### config.mk
export PLATFORM = asap7
export DESIGN_NAME = logic_unit_pipe
export DESIGN_NICKNAME = d
export VERILOG_FILES = /design/src/rtl/alu_pkg.sv /design/src/rtl/logic_op_core.sv /design/src/rtl/logic_unit_pipe.sv
export SDC_FILE = /design/constraint.sdc
export NUM_CORES = 1
export LEC_CHECK = 0
export BUFFER_PORTS_ARGS = -buffer_cell BUFx4_ASAP7_75t_R
export CORE_AREA = 1 1 12.7 12.9
export CORNER = TC
export DETAILED_ROUTE_END_ITERATION = 6
export DIE_AREA = 0 0 13.7 13.9
export GPL_TIMING_DRIVEN = 0
export HOLD_SLACK_MARGIN = 5.0
export REMOVE_ABC_BUFFERS = 1
export SYNTH_ARGS = -nofsm -noshare
export SYNTH_HDL_FRONTEND = slang
export SYNTH_SLANG_ARGS = --single-unit
### constraint.sdc
# times in ps, capacitances in fF
create_clock -name clk -period 445 [get_ports clk]
set_clock_uncertainty 10 [all_clocks]
set_input_delay 44.5 -clock clk [delete_from_list [all_inputs] [get_ports clk]]
set_output_delay 44.5 -clock clk [all_outputs]
set_load 2 [all_outputs]
### src/rtl/alu_pkg.sv
// Shared ALU definitions: opcode width and the logic-unit opcode encoding.
package alu_pkg;

    localparam int unsigned OP_W = 3;

    typedef enum logic [OP_W-1:0] {
        OP_AND   = 3'b000,
        OP_OR    = 3'b001,
        OP_XOR   = 3'b010,
        OP_NAND  = 3'b011,
        OP_NOR   = 3'b100,
        OP_XNOR  = 3'b101,
        OP_NOTA  = 3'b110,  // b ignored
        OP_PASSB = 3'b111   // a ignored
    } logic_op_t;

endpackage

### src/rtl/logic_op_core.sv
// Combinational bitwise logic core with result flags.
// Ports:
//   a, b    : operands (WIDTH bits)
//   op      : operation select (alu_pkg::logic_op_t)
//   s       : result
//   zero    : s == 0
//   msb     : s[WIDTH-1]
//   parity  : XOR-reduce of s (1 = odd ones count)
//   popcnt  : number of ones in s (only when LOGIC_UNIT_POPCOUNT_EN is defined)
module logic_op_core
    import alu_pkg::*;
#(
    parameter int unsigned WIDTH = 16
) (
    input  logic [WIDTH-1:0]             a,
    input  logic [WIDTH-1:0]             b,
    input  logic_op_t                    op,
    output logic [WIDTH-1:0]             s,
    output logic                         zero,
`ifdef LOGIC_UNIT_POPCOUNT_EN
    output logic [$clog2(WIDTH+1)-1:0]   popcnt,
`endif
    output logic                         msb,
    output logic                         parity
);

    always_comb begin
        s = '0;
        unique case (op)
            OP_AND:   s = a & b;
            OP_OR:    s = a | b;
            OP_XOR:   s = a ^ b;
            OP_NAND:  s = ~(a & b);
            OP_NOR:   s = ~(a | b);
            OP_XNOR:  s = ~(a ^ b);
            OP_NOTA:  s = ~a;
            OP_PASSB: s = b;
            default:  s = '0;
        endcase
    end

    assign zero   = (s == '0);
    assign msb    = s[WIDTH-1];
    assign parity = ^s;

`ifdef LOGIC_UNIT_POPCOUNT_EN
    localparam int unsigned PC_W = $clog2(WIDTH+1);

    always_comb begin
        popcnt = '0;
        for (int i = 0; i < int'(WIDTH); i++) begin
            popcnt = popcnt + PC_W'(s[i]);
        end
    end
`endif

endmodule

### src/rtl/logic_unit_pipe.sv
// Two-stage pipelined bitwise logic unit with valid/ready on both sides.
// Stage 1 captures operands on a transfer; stage 2 registers result and flags.
// Optional feature: define LOGIC_UNIT_POPCOUNT_EN to add out_popcnt.
// Ports:
//   clk, rst_n           : clock, asynchronous active-low reset
//   in_valid/in_ready    : input handshake
//   in_a, in_b, in_op    : operands and opcode
//   out_valid/out_ready  : output handshake
//   out_s                : result
//   out_zero/msb/parity  : flags of out_s, registered with it
//   out_popcnt           : ones count of out_s (LOGIC_UNIT_POPCOUNT_EN only)
module logic_unit_pipe #(
    parameter int unsigned WIDTH = 16,
    parameter int unsigned OP_W  = 3
) (
    input  logic                         clk,
    input  logic                         rst_n,
    input  logic                         in_valid,
    output logic                         in_ready,
    input  logic [WIDTH-1:0]             in_a,
    input  logic [WIDTH-1:0]             in_b,
    input  logic [OP_W-1:0]              in_op,
    output logic                         out_valid,
    input  logic                         out_ready,
    output logic [WIDTH-1:0]             out_s,
    output logic                         out_zero,
    output logic                         out_msb,
`ifdef LOGIC_UNIT_POPCOUNT_EN
    output logic [$clog2(WIDTH+1)-1:0]   out_popcnt,
`endif
    output logic                         out_parity
);

    import alu_pkg::*;

    logic             s1_valid_q, s1_valid_d;
    logic [WIDTH-1:0] s1_a_q, s1_a_d;
    logic [WIDTH-1:0] s1_b_q, s1_b_d;
    logic_op_t        s1_op_q, s1_op_d;

    logic             out_valid_q, out_valid_d;
    logic [WIDTH-1:0] out_s_q, out_s_d;
    logic             out_zero_q, out_zero_d;
    logic             out_msb_q, out_msb_d;
    logic             out_parity_q, out_parity_d;

    logic [WIDTH-1:0] core_s;
    logic             core_zero, core_msb, core_parity;
    logic             s2_ready;

`ifdef LOGIC_UNIT_POPCOUNT_EN
    localparam int unsigned PC_W = $clog2(WIDTH+1);
    logic [PC_W-1:0] core_popcnt;
    logic [PC_W-1:0] out_popcnt_q, out_popcnt_d;
`endif

    // Ready depends only on registered state and out_ready.
    assign s2_ready = !out_valid_q || out_ready;
    assign in_ready = !s1_valid_q || s2_ready;

    logic_op_core #(
        .WIDTH  (WIDTH)
    ) u_core (
        .a      (s1_a_q),
        .b      (s1_b_q),
        .op     (s1_op_q),
        .s      (core_s),
        .zero   (core_zero),
`ifdef LOGIC_UNIT_POPCOUNT_EN
        .popcnt (core_popcnt),
`endif
        .msb    (core_msb),
        .parity (core_parity)
    );

    always_comb begin
        s1_valid_d   = s1_valid_q;
        s1_a_d       = s1_a_q;
        s1_b_d       = s1_b_q;
        s1_op_d      = s1_op_q;
        out_valid_d  = out_valid_q;
        out_s_d      = out_s_q;
        out_zero_d   = out_zero_q;
        out_msb_d    = out_msb_q;
        out_parity_d = out_parity_q;
`ifdef LOGIC_UNIT_POPCOUNT_EN
        out_popcnt_d = out_popcnt_q;
`endif

        // in_ready means stage 1 is empty or drains this cycle.
        if (in_ready) begin
            s1_valid_d = in_valid;
            // Operands only load on a transfer, so an idle in_op is never used.
            if (in_valid) begin
                s1_a_d  = in_a;
                s1_b_d  = in_b;
                s1_op_d = logic_op_t'(in_op);
            end
        end

        // On a bubble out_valid drops but out_s and the flags keep their value.
        if (s2_ready) begin
            out_valid_d = s1_valid_q;
            if (s1_valid_q) begin
                out_s_d      = core_s;
                out_zero_d   = core_zero;
                out_msb_d    = core_msb;
                out_parity_d = core_parity;
`ifdef LOGIC_UNIT_POPCOUNT_EN
                out_popcnt_d = core_popcnt;
`endif
            end
        end
    end

    always_ff @(posedge clk or negedge rst_n) begin
        if (!rst_n) begin
            s1_valid_q   <= 1'b0;
            s1_a_q       <= '0;
            s1_b_q       <= '0;
            s1_op_q      <= OP_AND;
            out_valid_q  <= 1'b0;
            out_s_q      <= '0;
            out_zero_q   <= 1'b0;
            out_msb_q    <= 1'b0;
            out_parity_q <= 1'b0;
`ifdef LOGIC_UNIT_POPCOUNT_EN
            out_popcnt_q <= '0;
`endif
        end else begin
            s1_valid_q   <= s1_valid_d;
            s1_a_q       <= s1_a_d;
            s1_b_q       <= s1_b_d;
            s1_op_q      <= s1_op_d;
            out_valid_q  <= out_valid_d;
            out_s_q      <= out_s_d;
            out_zero_q   <= out_zero_d;
            out_msb_q    <= out_msb_d;
            out_parity_q <= out_parity_d;
`ifdef LOGIC_UNIT_POPCOUNT_EN
            out_popcnt_q <= out_popcnt_d;
`endif
        end
    end

    assign out_valid  = out_valid_q;
    assign out_s      = out_s_q;
    assign out_zero   = out_zero_q;
    assign out_msb    = out_msb_q;
    assign out_parity = out_parity_q;
`ifdef LOGIC_UNIT_POPCOUNT_EN
    assign out_popcnt = out_popcnt_q;
`endif

endmodule

---- Word-level counts from Yosys, hierarchy flattened ----
Index checks and enable logic that the tools add are counted.
cells by class
  multiplexer cells ....................... 1
  eq/ne operators ......................... 7
  bitwise logic cells ..................... 7
  reduce and logical (&&, ||, !) cells .... 9
operators by type and width
  operator            count
  $pmux 16 s8         1
  $not 16->16         4
  $and 16x16->16      1
  $logic_not 16->1    1
  $or 16x16->16       1
  $reduce_xor 16->1   1
  $xor 16x16->16      1
  $eq 3x3->1 const B  4
  $eq 3x2->1 const B  2
  $reduce_and 2->1    2
  $eq 3x1->1 const B  1
  $logic_not 3->1     1
  $logic_not 1->1     2
  $logic_or 1x1->1    2
word-level totals
  input bits .............................. 39
  flip-flop bits (word level) ............. 56
  output and inout bits ................... 21
  logic and storage cells ................. 33

---- Depth between registers and ports, before layout ----
Gate-level depths: netlist of run 1.
  depth in word-level cells ............... 4
  depth in mapped cells ................... 11
  gate-level depth less buffers ........... 9

---- Modules after synthesis ----
From an unflattened synthesis of run 1, not the netlist that was laid out.
unflattened totals
  cells, all modules ...................... 439
  area total of the unflattened synthesis .. 55.929 um^2
by module, submodules not included
  module           instances  sequential area each (um^2)  area each (um^2)  cells an instance
  logic_unit_pipe  1          21.228                       35.371            239
  logic_op_core    1          0.000                        20.558            200

---- Worst setup path before layout of run 1 ----
No wires, ideal clock.
  kind .................................... register to register
  from .................................... register s1_op_q[2]
  to ...................................... register out_parity_q, in the netlist out_parity
  cell stages (with the launch flop) ...... 11
  clock period less this slack ............ 370.0 ps
  path slack .............................. 75.0 ps
  library setup time ...................... 18.9 ps
  required time ........................... 416.1 ps
  data arrival time ....................... 341.1 ps
  path buffers ............................ 2
  path through ............................ DFFASRHQNx1 -> BUFx6f -> BUFx4f -> AND3x1 -> OAI21x1 -> AND4x1 -> XNOR2x2 -> XNOR2x2 -> XNOR2x1 -> XNOR2x1 -> OA21x2
on the way
  word-level cells in the longest chain between the ends .. 3
  elaborated cells on any way between the ends .. 10
  those cells by class .................... 7 x eq/ne; 1 x mux; 2 x reduce/logical
RTL lines
  what                                      line                    source
  start, declared                           logic_unit_pipe.sv:39   logic_op_t s1_op_q, s1_op_d;
  start signal, assigned                    logic_unit_pipe.sv:134  s1_op_q <= s1_op_d;
  $eq 3x3->1, or another cell as far along  logic_op_core.sv:29     unique case (op)
  $pmux 16 s8 *                             logic_op_core.sv:29
  $reduce_xor 16->1 *                       logic_op_core.sv:44     assign parity = ^s;
  end signal, assigned                      logic_unit_pipe.sv:139  out_parity_q <= out_parity_d;
  end, declared                             logic_unit_pipe.sv:45   logic out_parity_q, out_parity_d;
Mark *: on every way between the ends. The rest lies on a longest branch, timed or not.
A chain may end at the register's enable or synchronous reset.

---- Final worst setup path of run 1 ----
Ends and elaborated chain as after synthesis.

==> results.py, run 1 <==
metrics = {
    "floorplanning": {
        "die_area_sq_um": 190,
        "chipWidth_um": 13.7,
        "core_area_sq_um": 135,
        "initial_core_util": 0.395,
        "row_count": 43,
        "die_height_um": 13.9,
        "pin_count": 60,
    },
    "global_routing": {
        "gr-total-overflow": 0,
        "grt_pass1_vias": 3959,
        "grt_max_degree": 71,
        "grt_use_total": 0.0755,
        "grt_pass1_wl_um": 1880,
    },
    "final_layout": {
        "syn_to_final_growth_pct": 25.2,
        "final_common_cell": "AO21x1",
        "layout_common_cells": "AO21x1, BUFx4, DFFASRHQNx1, TIEHIx1, INVx1",
        "fin_nets": 591,
        "diodes": 0,
        "num-fill-cells": 738,
        "layout-drive-gt1-share": 0.303,
        "multi_input_comb_area_sq_um": 27.2,
        "final-seq-area_sq_um": 20.8,
    },
    "synth": {
        "synth_top_area_cell": "DFFASRHQNx1",
        "synth_seq_cells": 55,
        "ys_seq_area_frac": 0.389,
        "avgSynthCellArea_sq_um": 0.130,
        "synth.distinct_cells": 33,
        "synthCells": 411,
        "synth_area_sq_um": 53.5,
        "synth_top_cell_area_share": 0.389,
        "ys.warnings.count": 1,
        "synth_area_leaders": "DFFASRHQNx1, AO21x1, NOR2x1",
    },
    "sta": {
        "hold_violations": 0,
        "maxSlewHeadroom": 0.576,
        "finalMaxSlewViolations": 0,
        "setup-violations-final": 0,
        "timing.fmax_mhz": 2450,
        "rsz0062_at_grt": "false",
        "tightest_slew_ps": 136,
        "postLayoutSetupSlackWorst_ps": 37.5,
        "layout_min_cycle_time_ps": 408,
        "period_share": 0.916,
    },
    "routing": {
        "wl_per_cell_um": 1.78,
        "avgViaCountPerCell": 6.41,
        "vias": 4092,
        "drcViolationCount": 0,
        "wl_m3_um": 574,
        "first_pass_iters": 4,
        "antenna_left": 0,
        "m2Wirelength_um": 448,
        "wl_um": 1140,
        "drtIter0Drc": 99,
        "dr_wl_m4_um": 73,
    },
    "worst_hold_path": {
        "holdPathEnd": "s1_b_q[5]",
        "min_delay_path_depth": 4,
        "hp-start": "in_b[5]",
        "min_path_type": "in2reg",
    },
    "worst_setup_path": {
        "critical_path.slowest_cell": "DFFASRHQNx1",
        "r2r-start": "s1_op_q[2]",
        "rr_worst_depth": 9,
        "path_delay_family": "compound AO/OA/AOI/OAI gates",
        "crit_fanout": 28,
        "required_ps": 480,
        "crit_buf_inv": 1,
        "crit_path_start_kind": "flop",
        "ff2ff_setup_slack_ps": 37,
        "cp_slowest_stage_delay_ps": 81,
        "critical_path_class": "reg2reg",
        "cp.arrival_ps": 443,
        "cp-end-kind": "flop",
        "critPathMostFrequentCell": "XNOR2x1",
        "crit_path_cell_trace": "INVx3 -> OA211x2 -> AO21x1 -> AO221x2 -> XNOR2x1 -> XNOR2x2 -> XNOR2x1 -> XNOR2x1 -> OA21x2",
        "r2r_end": "out_parity",
    },
    "place": {
        "place.gp.congestion": 0.511,
        "port_buffers": 59,
        "pre_cts_slack_ps": -112,
        "dp_hpwl_um": 724,
    },
    "clock_tree": {
        "clk_path_buf_depth": 2,
        "clock_sink_count": 55,
        "tritoncts": "built",
        "insertion_delay_ps": 61,
        "cts.htree.levels": 2,
        "cts_buffers": 5,
        "ctsRootBufferMaster": "BUFx4",
        "clkTransAtPathRegs_ps": 30,
    },
    "power_and_ir_drop": {
        "power_per_cell_area_nw_per_um2": 8870,
        "irDropWorstVdd_uv": 2270,
        "cellLeakagePower_nw": 46.0,
        "p_total_mw": 0.594,
    },
    "outcome": {
        "status": "finished clean",
    },
    "job": {
        "maxCapViolCount": 0,
    },
}
logic make-up (layout without fill, tap and decap cells):
family                    Yosys count  after routing  synth area share
and+or+nand+nor                   131            131             0.219
AOI/OAI and AO/OA                 126            126             0.240
DFF                                55             55             0.389
buffers and inverters              83            170             0.102
other                               1             55          0.000817
xor gates and xnor gates           15             15            0.0479
per-layer routing:
metal  share of wire  GRT usage  vias to the layer above
M7                 0          0                        -
M6                 0          0                        0
M5             0.037     0.0248                        0
M4             0.064     0.0164                       35
M3              0.50      0.160                      195
M2              0.39      0.166                     2280
M1                 -          -                     1582
worst register-to-register path, delay by kind of cell, from the launching register on:
kind	cells	stage delay, ps
flops	1	81
buf+inv	1	45
xor+xnor	4	105
compound gates	4	151
report_power, final:
| group | internal [mW] | switching (mW) |
|---|---|---|
| clock | 0.0375 | 0.0452 |
| combinational | 0.175 | 0.150 |
| sequential | 0.159 | 0.0272 |
| total | 0.372 | 0.222 |
cells in the mapped netlist (all sizes together):
master,count
AO21,79
DFFASRHQN,55
INV,51
NOR2,42
BUF,32
AND3,29
NAND2,19
OR3,16
AND2,14
OA211,13
XNOR2,12
OAI22,8
OAI21,7
AND4,6
AOI21,6
OA22,5
AO221,4
OA21,4
OR4,3
XOR2,3
OR2,1
OR5,1
TIEHI,1
worst max path at each step:
stage / endpoint / slack (ps) / start / cells after the start
2_1_floorplan: out_parity / -48 / s1_op_q[2] / 9
3_3_place_gp: out_parity / -104 / s1_op_q[2] / 9
3_5_place_dp: out_parity / -112 / s1_op_q[2] / 9
4_1_cts: out_parity / 39 / s1_op_q[2] / 11
5_1_grt: out_parity / 25 / s1_op_q[2] / 11
6_report: out_parity / 37 / s1_op_q[2] / 9
area by class of cell:
type	instances	share of cell area
Clock buffer	7	0.0133
Tap cell	86	0.0374
Timing Repair Buffer	112	0.162
Tie cell	55	0.0359
Multi-Input combinational cell	272	0.406
Sequential cell	55	0.311
Inverter	51	0.0337
flip-flops by register name (all words and copies together) (netlist names):
signal,count
s1_b_q,16
s1_a_q,16
out_s,16
out_valid,1
s1_valid_q,1
out_parity,1
s1_op_q,3
out_zero,1
through the flow:
step                area, sq um  TNS [ps]  hold WS [ps]  std cells   util
finish                     67.0         0          7.85        638  0.495
global route               67.0         0          7.55        638  0.495
CTS                        66.4         0          8.12        636  0.490
detailed placement         61.2      -233          47.6        578  0.452
global placement           61.2      -188          48.8        578  0.452
floorplan                  52.7     -51.0          13.3        433      -
what timing repair did:
item	CTS	global route
endpoints found under the setup margin	9	0
hold endpoints to repair	91	0
gates resized for setup	1	0
setup buffers	13	0
hold buffers	38	0
(Power assumes the default switching activity.)
==> run 2: changes to the inputs <==
--- a/config.mk
+++ b/config.mk
@@ -5,11 +5,12 @@
 export SDC_FILE = /design/constraint.sdc
 export NUM_CORES = 1
 export LEC_CHECK = 0
+export ABC_AREA = 1
 export BUFFER_PORTS_ARGS = -buffer_cell BUFx4_ASAP7_75t_R
-export CORE_AREA = 1 1 12.7 12.9
+export CORE_AREA = 1 1 14.6 14.8
 export CORNER = TC
 export DETAILED_ROUTE_END_ITERATION = 6
-export DIE_AREA = 0 0 13.7 13.9
+export DIE_AREA = 0 0 15.6 15.8
 export GPL_TIMING_DRIVEN = 0
 export HOLD_SLACK_MARGIN = 5.0
 export REMOVE_ABC_BUFFERS = 1
==> run 2 against run 1 <==
Cell count rose by 24%. Synthesized cell count up 39%. Routed wire length is 19% higher. Sequential share of layout area shrank 6.3 points. Worst hold slack improved by 1.4 ps. Global-route usage decreased by 0.60 points. Core utilization down 3.5 points. Critical path depth grew 3. Sequential power grew 6%. Via count rose by 16%. Combinational power rose by 25%. Critical endpoint unchanged. Largest cell class unchanged. Highest routed layer unchanged.
==> results.py, run 2 <==
metrics = {
    "outcome": {
        "status": "finished clean",
    },
    "synth": {
        "avgSynthCellArea_sq_um": 0.126,
        "synth-async-reset-ratio": 1.00,
        "ys.warnings.count": 1,
        "ys_seq_area_frac": 0.288,
        "synth_area_sq_um": 72.4,
        "synthCells": 573,
        "synth_seq_cells": 55,
        "synth_area_leaders": "DFFASRHQNx1, NAND2x1, NOR2x1",
        "synth_top_area_cell": "DFFASRHQNx1",
        "yosys-top-cells-count": "NAND2x1, NOR2x1, INVx1, DFFASRHQNx1, NAND3x1",
        "ys.flop_type": "DFFASRHQNx1",
        "synth_top_cell_area_share": 0.288,
        "synth.distinct_cells": 28,
        "yosysMostFrequentCell": "NAND2x1",
    },
    "floorplanning": {
        "initial_core_util": 0.395,
        "die_height_um": 15.8,
        "pin_count": 60,
        "row_count": 50,
        "core_area_sq_um": 183,
        "die_area_sq_um": 246,
        "chipWidth_um": 15.6,
    },
    "routing": {
        "wl_per_cell_um": 1.71,
        "dr_wl_m4_um": 78,
        "drcViolationCount": 0,
        "wl_um": 1350,
        "drtIter0Drc": 65,
        "m2Wirelength_um": 538,
        "wl_m3_um": 691,
        "antenna_left": 0,
        "vias": 4748,
        "avgViaCountPerCell": 6.03,
        "first_pass_iters": 4,
    },
    "place": {
        "dp_hpwl_um": 989,
        "place_area_sq_um": 80.3,
        "pre_cts_slack_ps": -83.4,
        "place.gp.congestion": 0.522,
        "port_buffers": 59,
    },
    "global_routing": {
        "grt_max_degree": 56,
        "grt_pass1_wl_um": 2220,
        "gr-total-overflow": 0,
        "grt_pass1_vias": 4644,
        "grt_use_total": 0.0696,
    },
    "final_layout": {
        "syn_to_final_growth_pct": 16.3,
        "layout_common_cells": "NAND2x1, NOR2x1, INVx1, BUFx4",
        "diodes": 0,
        "layout-drive-gt1-share": 0.249,
        "final_common_cell": "NAND2x1",
        "fin_nets": 726,
        "fin_area_sq_um": 84.2,
    },
    "sta": {
        "timing.fmax_mhz": 2310,
        "postLayoutSetupSlackWorst_ps": 11.3,
        "hold_violations": 0,
        "finalMaxSlewViolations": 0,
        "rsz0062_at_grt": "false",
        "maxSlewHeadroom": 0.164,
        "layout_min_cycle_time_ps": 434,
        "setup-violations-final": 0,
        "period_share": 0.975,
        "tightest_slew_ps": 267,
    },
    "clock_tree": {
        "clkTransAtPathRegs_ps": 31,
        "clk_path_buf_depth": 2,
        "ctsRootBufferMaster": "BUFx4",
        "tritoncts": "built",
        "insertion_delay_ps": 62,
        "clock_sink_count": 55,
        "cts.htree.levels": 2,
        "cts_buffers": 5,
    },
    "power_and_ir_drop": {
        "irDropWorstVdd_uv": 2130,
        "cellLeakagePower_nw": 58.7,
        "power.internal_mw": 0.391,
        "switching_share": 0.430,
        "p_seq_frac": 0.289,
        "combPwrFrac": 0.593,
        "clockPowerShare": 0.118,
        "p_switching_mw": 0.295,
        "power_per_cell_area_nw_per_um2": 8150,
    },
    "worst_setup_path": {
        "cp.arrival_ps": 466,
        "cp_slowest_stage_delay_ps": 70,
        "crit_path_cell_trace": "BUFx6f -> INVx5 -> NAND3x2 -> BUFx3 -> OAI21x1 -> NOR2x1 -> NAND2x1 -> XOR2x2 -> XOR2x1 -> XOR2x1 -> XOR2x1 -> OAI21x1",
        "critical_path.slowest_cell": "DFFASRHQNx1",
        "crit_path_start_kind": "flop",
        "cp-end-kind": "flop",
        "critPathMostFrequentCell": "XOR2x1",
        "required_ps": 477,
        "crit_fanout": 30,
        "critical_path_class": "reg2reg",
    },
    "job": {
        "maxCapViolCount": 0,
    },
    "worst_hold_path": {
        "min_path_type": "in2reg",
    },
}
## run 2: final cells by class
class                      count  area (sq um)
sequential                    55          20.8
inverter                      75          3.43
tap                          100          2.92
tie                           55          2.41
multi-input combinational    397          43.8
fill                         988          98.8
clock buffer                   8         0.860
timing repair buffer          98          9.91
## run 2: what timing repair did
item                                    CTS  global route
setup buffers                            14             0
endpoints found under the hold margin    72             0
endpoints found under the setup margin    2             0
resized for setup                         3             0
hold buffers                             19             0
## run 2: per-stage QoR
stage / power (mW) / setup TNS (ps) / hold WS [ps] / cells / util
after global placement: 0.593 / -3877 / 49.3 / 741 / 0.433
after CTS: 0.692 / 0 / 6.90 / 788 / 0.460
after global routing: 0.716 / 0 / 5.08 / 788 / 0.460
final: 0.686 / 0 / 9.23 / 788 / 0.460
after floorplan: 0.520 / -1159 / 13.3 / 582 / -
after detailed placement: 0.601 / -114 / 48.9 / 747 / 0.439
## run 2: cells by family after synthesis
group                  after synthesis  share of synthesized area
AND/OR/NAND/NOR                    282                      0.408
buffers and inverters              120                      0.108
AO/OA/AOI/OAI                       81                      0.118
flip-flops                          55                      0.288
XOR/XNOR                            34                     0.0768
other                                1                   0.000604
## run 2: path summary, 6_finish.rpt
| check | start | to | slack [ps] | cells past startpoint |
|---|---|---|---|---|
| max | s1_op_q[2] | out_parity | 11 | 12 |
| min | in_a[2] | s1_a_q[2] | 9 | 3 |
| max reg2reg | s1_op_q[2] | out_parity | 11 | 12 |
| min reg2reg | out_zero | out_zero | 48 | 1 |
| max in group asynchronous | rst_n | out_s[8] | 378 | 2 |
| min in group asynchronous | rst_n | s1_b_q[15] | 10 | 2 |
## run 2: metal layers
layer / track usage / vias to the layer above / share of wire
M5: 0.0179 / 0 / 0.030
M6: 0 / 0 / 0
M4: 0.0164 / 38 / 0.058
M2: 0.156 / 2611 / 0.40
M1: - / 1930 / -
M3: 0.147 / 169 / 0.51
M7: 0 / - / 0
## run 2: power groups by stage
| stage | Sequential (mW) | Clock [mW] | Combinational (mW) |
|---|---|---|---|
| 4_1_cts | 0.199 | 0.0829 | 0.411 |
| 3_3_place_gp | 0.210 | 0 | 0.383 |
| 6_report | 0.198 | 0.0809 | 0.407 |
| 3_5_place_dp | 0.206 | 0 | 0.395 |
| 5_1_grt | 0.201 | 0.0865 | 0.428 |
| 2_1_floorplan | 0.206 | 0 | 0.314 |
## run 2: critical path, delay by kind of cell (launching register included)
kind	cells	cell delay, ps
xor+xnor	4	116
buf+inv	3	109
flops	1	70
compound gates	2	35
simple gates	3	57
==> run 3: changes to the inputs <==
--- a/config.mk
+++ b/config.mk
@@ -7,12 +7,14 @@
 export LEC_CHECK = 0
 export ABC_AREA = 1
 export BUFFER_PORTS_ARGS = -buffer_cell BUFx4_ASAP7_75t_R
+export CAP_MARGIN = 10
 export CORE_AREA = 1 1 14.6 14.8
 export CORNER = TC
 export DETAILED_ROUTE_END_ITERATION = 6
 export DIE_AREA = 0 0 15.6 15.8
 export GPL_TIMING_DRIVEN = 0
 export HOLD_SLACK_MARGIN = 5.0
+export RECOVER_POWER = 100
 export REMOVE_ABC_BUFFERS = 1
 export SYNTH_ARGS = -nofsm -noshare
 export SYNTH_HDL_FRONTEND = slang
==> run 3 against run 2 <==
Clock power is essentially flat. Routed wire length grew 0.22%. Setup slack better by 3.5 ps. Count of clock-buffer cells in the layout stayed put. Sequential power about the same. Fmax grew 0.80%. Via count is 0.27% higher. Combinational power about the same. Critical endpoint unchanged. Largest power group unchanged.
==> results.py, run 3 (synthesis gave the netlist of run 2 again) <==
metrics = {
    "outcome": {
        "status": "finished clean",
    },
    "floorplanning": {
        "initial_core_util": 0.395,
        "die_height_um": 15.8,
        "die_area_sq_um": 246,
        "row_count": 50,
        "pin_count": 60,
        "chipWidth_um": 15.6,
        "core_area_sq_um": 183,
    },
    "sta": {
        "period_share": 0.967,
        "layout_min_cycle_time_ps": 430,
        "hold_violations": 0,
        "maxSlewHeadroom": 0.159,
        "rsz0062_at_grt": "false",
        "setup-violations-final": 0,
        "timing.fmax_mhz": 2320,
        "tightest_slew_ps": 269,
        "finalMaxSlewViolations": 0,
    },
    "worst_setup_path": {
        "required_ps": 478,
        "crit_fanout": 30,
        "cp-end-kind": "flop",
        "crit_path_start_kind": "flop",
        "critical_path_class": "reg2reg",
        "path_delay_family": "XOR/XNOR gates",
        "critPathMostFrequentCell": "XOR2x1",
        "crit_path_cell_trace": "BUFx6f -> INVx5 -> NAND3x2 -> BUFx3 -> OAI21x1 -> NOR2x1 -> NAND2x1 -> XOR2x2 -> XOR2x1 -> XOR2x1 -> XOR2x1 -> OAI21x1",
        "cp_slowest_stage_delay_ps": 70,
        "critical_path.slowest_cell": "DFFASRHQNx1",
        "cp.arrival_ps": 463,
        "crit_buf_inv": 3,
    },
    "routing": {
        "drtIter0Drc": 54,
        "first_pass_iters": 4,
        "avgViaCountPerCell": 6.04,
        "wl_um": 1350,
        "antenna_left": 0,
        "vias": 4761,
        "drcViolationCount": 0,
        "wl_per_cell_um": 1.72,
    },
    "global_routing": {
        "grt_pass1_wl_um": 2220,
        "grt_pass1_vias": 4644,
        "grt_max_degree": 56,
        "grt_use_total": 0.0696,
        "gr-total-overflow": 0,
    },
    "final_layout": {
        "diodes": 0,
        "final_common_cell": "NAND2x1",
        "fin_nets": 726,
        "utilization": 0.459,
        "finalNonFillerCells": 788,
        "layout-drive-gt1-share": 0.249,
        "syn_to_final_growth_pct": 16.0,
        "layout_common_cells": "NAND2x1, NOR2x1, INVx1, BUFx4",
    },
    "power_and_ir_drop": {
        "cellLeakagePower_nw": 58.2,
        "irDropWorstVdd_uv": 2130,
        "power_per_cell_area_nw_per_um2": 8160,
    },
    "clock_tree": {
        "cts.htree.levels": 2,
        "clock_sink_count": 55,
        "tritoncts": "built",
        "insertion_delay_ps": 62,
        "clk_path_buf_depth": 2,
        "ctsRootBufferMaster": "BUFx4",
        "clkTransAtPathRegs_ps": 31,
        "cts_buffers": 5,
    },
    "place": {
        "port_buffers": 59,
        "place.gp.congestion": 0.522,
        "dp.cells": 747,
        "dp_hpwl_um": 989,
    },
    "worst_hold_path": {
        "min_path_type": "in2reg",
    },
    "job": {
        "maxCapViolCount": 0,
    },
}
run 3: through the flow:
step | setup WS (ps) | TNS (ps) | hold slack [ps] | cell area (sq um) | power (mW)
2_1_floorplan | -182 | -1159 | 13.3 | 70.3 | 0.520
3_3_place_gp | -277 | -3877 | 49.3 | 79.3 | 0.593
3_5_place_dp | -83.4 | -114 | 48.9 | 80.3 | 0.601
4_1_cts | 16.8 | 0 | 6.90 | 84.2 | 0.692
5_1_grt | 1.05 | 0 | 5.08 | 83.9 | 0.715
6_report | 14.7 | 0 | 9.11 | 83.9 | 0.685
run 3: power breakdown:
group | total, mW | switching [mW] | internal [mW]
Sequential | 0.198 | 0.0351 | 0.163
Clock | 0.0811 | 0.0467 | 0.0343
Combinational | 0.406 | 0.213 | 0.193
Total | 0.685 | 0.295 | 0.390
run 3: final timing paths:
kind | from | to | slack, ps | cells after the start
max in group asynchronous | rst_n | out_s[8] | 340 | 2
setup reg to reg | s1_op_q[2] | out_parity | 15 | 12
hold / removal | in_a[2] | s1_a_q[2] | 9 | 3
setup / recovery | s1_op_q[2] | out_parity | 15 | 12
hold reg to reg | out_zero | out_zero | 48 | 1
min in group asynchronous | rst_n | s1_b_q[15] | 37 | 2
run 3: cell type report:
class                           instances  area (sq um)
Tap cell                              100          2.92
Fill cell                             989          99.0
Sequential cell                        55          20.8
Tie cell                               55          2.41
Clock buffer                            8         0.860
Multi-Input combinational cell        397          43.8
Inverter                               75          3.43
Timing Repair Buffer                   98          9.68
run 3: repair_timing:
action | 4_1_cts | 5_1_grt
hold endpoints to repair | 72 | 0
setup buffers | 14 | 0
hold buffers | 19 | 0
endpoints found under the setup margin | 2 | 0
resized for setup | 3 | 0
run 3: layer usage:
metal	GRT usage	up-vias	wire length, um
M2	0.156	2621	539
M3	0.147	168	694
M1	-	1930	-
M6	0	0	0
M4	0.0164	42	76
M5	0.0179	0	41
M7	0	-	0
run 3: worst min-delay path: stages:
cell,delay (ps)
BUFx4,22
AND3x1,16
AO21x1,17
